<file path="config.mk">
export PLATFORM = ihp-sg13g2
export DESIGN_NAME = diag_cmd_streamer_flat
export DESIGN_NICKNAME = d
export VERILOG_FILES = /design/src/rtl/diag_cmd_streamer_if.sv /design/src/rtl/diag_cmd_streamer.sv /design/src/flat_wrapper.sv
export SDC_FILE = /design/constraint.sdc
export NUM_CORES = 2
export LEC_CHECK = 0
export BUFFER_PORTS_ARGS = -buffer_cell sg13g2_buf_1
export CORE_UTILIZATION = 23
export CTS_BUF_LIST = sg13g2_buf_16
export DETAILED_ROUTE_END_ITERATION = 10
export PLACE_DENSITY_LB_ADDON = 0.12
export REMOVE_ABC_BUFFERS = 1
export SYNTH_ARGS = -nofsm -noshare
export SYNTH_HDL_FRONTEND = slang
export SYNTH_MEMORY_MAX_BITS = 65536
export SYNTH_SLANG_ARGS = --single-unit
export TNS_END_PERCENT = 30
</file>
<file path="constraint.sdc">
create_clock -name clk -period 1.79 [get_ports clk]
set_input_delay 0.179 -clock clk [delete_from_list [all_inputs] [get_ports clk]]
set_output_delay 0.179 -clock clk [all_outputs]
set_load 0.005 [all_outputs]
</file>
<file path="src/rtl/diag_cmd_streamer_if.sv">
// Command word stream between the table streamer and the interpreter.
// The streamer drives data/valid; the interpreter drives ready.
interface diag_cmd_streamer_if;
    logic [18:0] raw_data_o19b;
    logic        valid_o;
    logic        ready_i;

    modport master (
        output raw_data_o19b,
        output valid_o,
        input  ready_i
    );

    modport slave (
        input  raw_data_o19b,
        input  valid_o,
        output ready_i
    );
endinterface

</file>
<file path="src/rtl/diag_cmd_streamer.sv">
// Streams a writable table of 19-bit I2C command words in address order,
// stopping at an end-marker word or the last entry.
module diag_cmd_streamer #(
    parameter int          DEPTH    = 256,
    parameter int          ADDR_W   = 8,
    parameter logic [18:0] END_MARK = 19'h7FFFF
) (
    input  logic                clk,
    input  logic                rstn,
    input  logic                start_i,
    input  logic                wr_en_i,
    input  logic [ADDR_W-1:0]   wr_addr_i,
    input  logic [18:0]         wr_data_i19b,
    diag_cmd_streamer_if.master cmd,
    output logic                busy_o,
    output logic                done_o,
    output logic [ADDR_W:0]     count_o
);

    typedef enum logic [1:0] {
        IDLE,
        FETCH,
        DRAIN,
        DONE
    } state_t;

    state_t state;

    logic [18:0]       mem [DEPTH];
    logic [18:0]       ram_q;
    logic [18:0]       head;
    logic [18:0]       tail;
    logic [1:0]        occ;
    logic [1:0]        level;
    logic              rd_vld;
    logic              rd_last;
    logic              last_iss;
    logic [ADDR_W-1:0] rd_addr;
    logic              hs;
    logic              is_end;
    logic              push;
    logic              issue;
    logic              wr_ok;

    assign cmd.valid_o       = (occ != 2'd0);
    assign cmd.raw_data_o19b = head;

    assign hs     = cmd.valid_o & cmd.ready_i;
    assign is_end = rd_vld && (ram_q == END_MARK);
    assign push   = rd_vld && !is_end;
    // Occupancy after this edge plus the read now in flight must stay <= 2.
    assign level  = occ + {1'b0, rd_vld} - {1'b0, hs};
    assign issue  = (state == FETCH) && !last_iss && !is_end
                    && (level < 2'd2);
    assign wr_ok  = wr_en_i && (state == IDLE || state == DONE);

    always_ff @(posedge clk) begin
        if (wr_ok)
            mem[wr_addr_i] <= wr_data_i19b;
        if (issue)
            ram_q <= mem[rd_addr];
    end

    always_ff @(posedge clk) begin
        if (!rstn) begin
            state    <= IDLE;
            occ      <= 2'd0;
            head     <= '0;
            tail     <= '0;
            rd_vld   <= 1'b0;
            rd_last  <= 1'b0;
            last_iss <= 1'b0;
            rd_addr  <= '0;
            count_o  <= '0;
            busy_o   <= 1'b0;
            done_o   <= 1'b0;
        end else begin
            busy_o <= (state == FETCH) || (state == DRAIN);
            done_o <= 1'b0;
            rd_vld <= issue;

            if (issue) begin
                rd_last  <= &rd_addr;
                last_iss <= &rd_addr;
                rd_addr  <= rd_addr + 1'b1;
            end

            if (hs)
                count_o <= count_o + 1'b1;

            unique case ({push, hs})
                2'b10: begin
                    if (occ == 2'd0)
                        head <= ram_q;
                    else
                        tail <= ram_q;
                    occ <= occ + 2'd1;
                end
                2'b01: begin
                    head <= tail;
                    occ  <= occ - 2'd1;
                end
                2'b11: begin
                    if (occ == 2'd1) begin
                        head <= ram_q;
                    end else begin
                        head <= tail;
                        tail <= ram_q;
                    end
                end
                default: ;
            endcase

            unique case (state)
                IDLE: begin
                    if (start_i) begin
                        state    <= FETCH;
                        rd_addr  <= '0;
                        last_iss <= 1'b0;
                        count_o  <= '0;
                        occ      <= 2'd0;
                    end
                end
                FETCH: begin
                    if (is_end || (rd_vld && rd_last))
                        state <= DRAIN;
                end
                DRAIN: begin
                    if (occ == 2'd0) begin
                        state  <= DONE;
                        done_o <= 1'b1;
                    end
                end
                DONE: state <= IDLE;
            endcase
        end
    end

endmodule

</file>
<file path="src/flat_wrapper.sv">
// flat-port wrapper written by rule: the top's interface ports become plain ports
module diag_cmd_streamer_flat 
#(
    parameter int          DEPTH    = 256,
    parameter int          ADDR_W   = 8,
    parameter logic [18:0] END_MARK = 19'h7FFFF
)
  (clk, rstn, start_i, wr_en_i, wr_addr_i, wr_data_i19b, busy_o, done_o, count_o, cmd_raw_data_o19b, cmd_valid_o, cmd_ready_i);
  diag_cmd_streamer_if cmd_i ();
  input  logic clk;
  input  logic rstn;
  input  logic start_i;
  input  logic wr_en_i;
  input  logic [ADDR_W-1:0] wr_addr_i;
  input  logic [18:0] wr_data_i19b;
  output logic busy_o;
  output logic done_o;
  output logic [ADDR_W:0] count_o;
  output wire logic [$bits(cmd_i.raw_data_o19b)-1:0] cmd_raw_data_o19b;
  output wire logic [$bits(cmd_i.valid_o)-1:0] cmd_valid_o;
  input wire logic [$bits(cmd_i.ready_i)-1:0] cmd_ready_i;
  assign cmd_raw_data_o19b = cmd_i.raw_data_o19b;
  assign cmd_valid_o = cmd_i.valid_o;
  assign cmd_i.ready_i = cmd_ready_i;
  diag_cmd_streamer #(.DEPTH(DEPTH), .ADDR_W(ADDR_W), .END_MARK(END_MARK)) u_core (.clk(clk), .rstn(rstn), .start_i(start_i), .wr_en_i(wr_en_i), .wr_addr_i(wr_addr_i), .wr_data_i19b(wr_data_i19b), .cmd(cmd_i), .busy_o(busy_o), .done_o(done_o), .count_o(count_o));
endmodule
</file>
== After elaboration in Yosys (flattened, before gate mapping) ==
Memory sizes are Yosys's and may differ from the RTL's. A register that Yosys moved wholly into a read port is not among the register bits.
Cells that the tools add are included.
Word-level totals
  register bits: 64
  memory bits (writable): 4864
  input port bits: 32
  output and inout bits: 31
  word-level logic and storage cells: 81
  memories: 1
Operators by class
  add/subtract/negate cells: 6
  order comparisons: 1
  eq/ne operators: 14
  muxes and demuxes: 25
  bitwise logic cells: 1
  reductions and logical operators: 22
Memories
  u_core.mem: words 256, bits a word 19, read ports 1, clocked after memory_dff 1, wr ports 1, line diag_cmd_streamer.sv:29  | logic [18:0] mem [DEPTH];
Operators by type and width (number)
  19-bit two-way mux: 4
  19-bit case mux with 3 select lines: 1
  19-bit case mux with 2 select lines: 1
  9-bit two-way mux: 3
  8-bit two-way mux: 3
  19-bit == test (second input constant): 1
  2-bit two-way mux: 5
  2-bit inequality test (second input constant): 5
  9-bit by 1-bit adder with 9-bit output (second input constant): 1
  8-bit by 1-bit adder with 8-bit output (second input constant): 1
  2-bit == test (second input constant): 4
  2-bit case mux with 4 select lines: 1
  8-bit AND reduction: 1
  1-bit logical AND: 7
  2-bit by 1-bit == test with 1-bit output (second input constant): 3
  1-bit two-way mux: 6
  3-bit AND reduction: 2
  2-bit zero test: 2
  2-bit case mux with 2 select lines: 1
  2-bit AND reduction: 2
  2-bit nonzero test: 2
  1-bit logical OR: 3
  3-bit nonzero test: 1
  2-bit by 1-bit adder with 2-bit output: 1
  7 further kinds: 8

== Longest topological paths before layout ==
  depth after elaboration: 8
  gate-level depth with buffers: 14
  depth with buffers taken out: 8

== Worst setup path after synthesis ==
OpenSTA, ideal clock, no wires.
  path type: flip-flop to flip-flop
  from: register u_core.state[1]
  to: memory u_core.mem[216][10]
  setup time: 123 ps
  arrival: 1519 ps
  required time: 1667 ps
  slack: 148 ps
  cell stages (with the launch flop): 15
  path buffers: 7
  clock period less this slack: 1642 ps
  cells stage by stage: dfrbpq_1 -> buf_16 -> xnor2_1 -> and2_2 -> buf_8 -> nor2b_2 -> and2_2 -> buf_8 -> nand3_1 -> buf_4 -> buf_16 -> nor2_2 -> buf_8 -> buf_16 -> mux2_2
Between the ends
  cells in the longest elaborated chain, start to end: 5
  elaborated cells between the ends (all ways): 6
Ends and longest elaborated chain
  from (decl): line diag_cmd_streamer.sv:27  | state_t state;
  from (signal assigned): line diag_cmd_streamer.sv:66  | state <= IDLE;
  from (signal assigned): line diag_cmd_streamer.sv:117  | state <= FETCH;
  from (signal assigned): line diag_cmd_streamer.sv:126  | state <= DRAIN;
  2-bit == test / 2-bit zero test (equally long branches): line diag_cmd_streamer.sv:55  | assign wr_ok = wr_en_i && (state == IDLE || state == DONE);
  1-bit logical OR *: line diag_cmd_streamer.sv:55
  1-bit logical AND *: line diag_cmd_streamer.sv:55
  1-bit two-way mux *: line diag_cmd_streamer.sv:58  | if (wr_ok)
  1-bit two-way mux (not written as such) *: line diag_cmd_streamer.sv:59  | mem[wr_addr_i] <= wr_data_i19b;
  to (decl): line diag_cmd_streamer.sv:29
Mark *: on every way between the ends. The rest lies on a longest branch, timed or not.

==> results.tsv <==
stage	metric	value	unit
placement	dpl cells	23980	
sta	final worst-path cycle share	163.2	%
routing	Detail Route Antenna Nets	0	
placement	GPL Wtd Cong	0.4465	
sta	unrepaired setup endpoints after global routing	true	
clock_tree	CTS sink count	4947	
die	Chip Height	1.401	mm
critical_path	crit path from	u_core.rd_addr[0]	
synthesis	commonest cells in the synthesized netlist	mux2_1 (4976), dfrbpq_1 (4947), mux4_1 (943)	
synthesis	sequential area share after synthesis	56.46	%
outcome	status	finished with violations	
clock_tree	Worst-path clk slew	0.03	ns
synthesis	post-synth top area share	56.46	%
sta	Final min period	2.922	ns
routing	DR vias	149400	
critical_path	crit-path max FO	8	
synthesis	Post-Syn Instances	16110	
outcome	failing checks	max-fanout violations, negative setup slack	
sta	Setup violations, final	4517	
worst_hold_path	hold path startpoint	u_core.tail[4]	
routing	Via density	5.967	
grt	vias in the first global route	165200	
final_layout	Filler Cell Count	118900	
power	total power	274.0	mW
die	row cnt	361	
die	core box area	1863000	µm²
die	Starting Density	23.04	%
sta	setup TNS	-553.65	ns
sta	worst-margin pin slew	0.8605	ns
final_layout	share of cells above drive strength 1	17.30	%
job	Max-Cap Viols	0	
critical_path	CP Launch Type	register	
final_layout	fin nets	25020	
routing	Total Routed Length	1369	mm
sta	Final Max Tran Viols	0	
clock_tree	CTS H-tree lvls	7	
synthesis	Syn. warnings	1	
synthesis	FF+latch count, synth	4947	
final_layout	Sequential cell area	242400	µm²
grt	global-route usage over all layers	8.684	%
clock_tree	Clock Tree Root	buf_16	
critical_path	Setup crit end kind	register	
clock_tree	clock latency on the worst-skew pair	0.65	ns
critical_path	Critical Path AT	3.45	ns
synthesis	Synth cell types	40	
power	maximum VDD drop	24550	µV
sta	post-route setup slack	-1.132	ns
synthesis	Synth area leader	dfrbpq_1	
clock_tree	Num CTS Buffers	769	
final_layout	Multi-input gate area	160300	µm²
routing	routed wire length per instance	54.67	µm
final_layout	final core occ	29.79	%
routing	DR DRC count	0	
critical_path	data required time of the worst path	2.32	ns
sta	max frequency	342.3	MHz
final_layout	Area Overhead vs Synth	29.32	%
clock_tree	CTS tree	built	
synthesis	Synth area leaders	dfrbpq_1 (56%), mux2_1 (21%), mux4_1 (8.4%)	
synthesis	top-count cell post-synth	mux2_1	
sta	worst hold margin	0.3085	ns
synthesis	Post-synth top flop	dfrbpq_1	
power	PD cells	493.5	nW/µm²
die	die width	1.401	mm
synthesis	largest family of logic cells by synthesized area	multiplexers	
synthesis	simple-gate share of the synthesized area	3.827	%
grt	Overflow after GRT	0	
sta	Worst slew margin	65.68	%
critical_path	CP Class	register to register	
power	leakage power	86100	nW
clock_tree	largest buffer count on any clock path	5	
synthesis	cell area after synthesis	429300	µm²
sta	Worst Skew	0.04598	ns
synthesis	Syn Area/Cell	26.65	µm²
die	die area	1963000	µm²
grt	antenna violations before repair	99	
critical_path	Worst R2R Start	u_core.rd_addr[0]	
grt	first-pass GRT wire length	1792	mm
placement	Final HPWL DP	1086	mm
synthesis	fraction of synthesized area in multiplexers	29.86	%
grt	largest net degree at the start of global routing	9	
synthesis	Compound-Gate Fraction of Synth Area	3.442	%
routing	DR pass1 iterations	5	
sta	max-fanout violation count	4	
synthesis	xor and xnor area share after synthesis	0.06087	%
worst_hold_path	HP Class	register to register	
final_layout	non-filler instance count after layout	25040	
routing	Starting DRT DRC Count	6843	
sta	Hold Violations, Final	0	
placement	I/O Buffers	62	
die	IO Count	63	
die	Well-Tap Cells	0	
-- worst max-delay path, cell delays in order (launching register included) --
cell and delay, ns:
dfrbpq_2 0.23, buf_16 0.11, buf_16 0.08, buf_16 0.08, buf_1 0.12, buf_16 0.11
buf_1 0.16, buf_4 0.18, buf_1 0.21, nand2b_1 0.09, o21ai_1 0.06, a21oi_1 0.11
o21ai_1 0.11, nand4_1 0.42, nand4_1 0.42, buf_4 0.22, o21ai_1 0.05
-- cell families after synthesis --
kind of cell / Yosys count
multiplexers: 6017
other: 1
AO/OA/AOI/OAI: 1419
AND/OR/NAND/NOR: 1861
XOR/XNOR: 18
buffers and inverters: 1844
flip-flops: 4947
-- timing repair --
item / CTS / global route
endpoints found under the setup margin: 4931 / 4932
hold buffers: 38 / 0
endpoints found under the hold margin: 951 / 0
setup buffers: 96 / 127
gates resized for setup: 368 / 282
pin swaps: 129 / 112
-- worst paths after layout --
check | endpoint | slack, ns | cells past startpoint
worst max-delay path | u_core.ram_q[6] | -1.13 | 16
worst min-delay path | u_core.tail[4] | 0.31 | 2
worst max register to register | u_core.ram_q[6] | -1.13 | 16
worst min register to register | u_core.tail[4] | 0.31 | 2
-- area by class of cell --
| type | instances | share of cell area (%) |
|---|---|---|
| tie cells | 4947 | 6.468 |
| multi-input cells | 9315 | 28.89 |
| clock inverters | 4 | 0.007191 |
| flip-flops and latches | 4947 | 43.66 |
| diodes | 32 | 0.03138 |
| repair buffers | 4960 | 14.44 |
| clock buffers | 790 | 6.455 |
| inverters | 48 | 0.05001 |
-- through the flow --
| stage | worst slack [ns] | instance area (µm²) |
|---|---|---|
| global route | -1.299 | 555000 |
| floorplan | -43.66 | 438200 |
| detailed placement | -1.902 | 510600 |
| global placement | -1.949 | 510600 |
| CTS | -1.177 | 551000 |
| finish | -1.132 | 555100 |
-- report_power, final --
group	internal, mW	switching [mW]
clock network	64.2	37.4
registers	155	1.38
logic	8.27	7.50
-- cell usage in the layout, fill, tap and decap left out, types with 29 or more instances in the layout --
master	netlist	layout
inv_1	41	41
a221oi_1	240	240
nand2_2	36	45
a22oi_1	210	210
mux2_2	98	106
nor2_2	54	123
nor2_1	372	303
o21ai_1	760	760
nand3_1	157	157
or2_1	31	29
buf_1	614	1770
dlygate4sd3_1	0	38
a21o_1	61	54
nand2b_1	615	610
buf_4	406	631
buf_2	161	842
nand2_1	237	228
a21oi_1	148	130
nor3_1	95	82
buf_8	584	1206
dfrbpq_1	4947	4937
mux2_1	4976	4968
nand4_1	55	55
and2_1	57	55
nor2b_1	50	43
mux4_1	943	943
buf_16	31	1263
antennanp	0	32
tiehi	1	4947
-- state kept, by name, summed over array words and instances, names as in the netlist, 2 cells and up --
name	cells
u_core.rd_addr	8
u_core.count_o	9
u_core.ram_q	19
u_core.mem	4864
u_core.state	2
u_core.occ	2
u_core.tail	19
u_core.cmd.raw_data_o19b	19
-- layer usage --
| metal | global-route usage [%] | wire length (µm) |
|---|---|---|
| Metal5 | 0 | 266 |
| Metal4 | 0.04759 | 13460 |
| Metal3 | 15.78 | 676200 |
| Metal2 | 19.06 | 679100 |
Note: power is estimated with default switching activity, not from simulation.
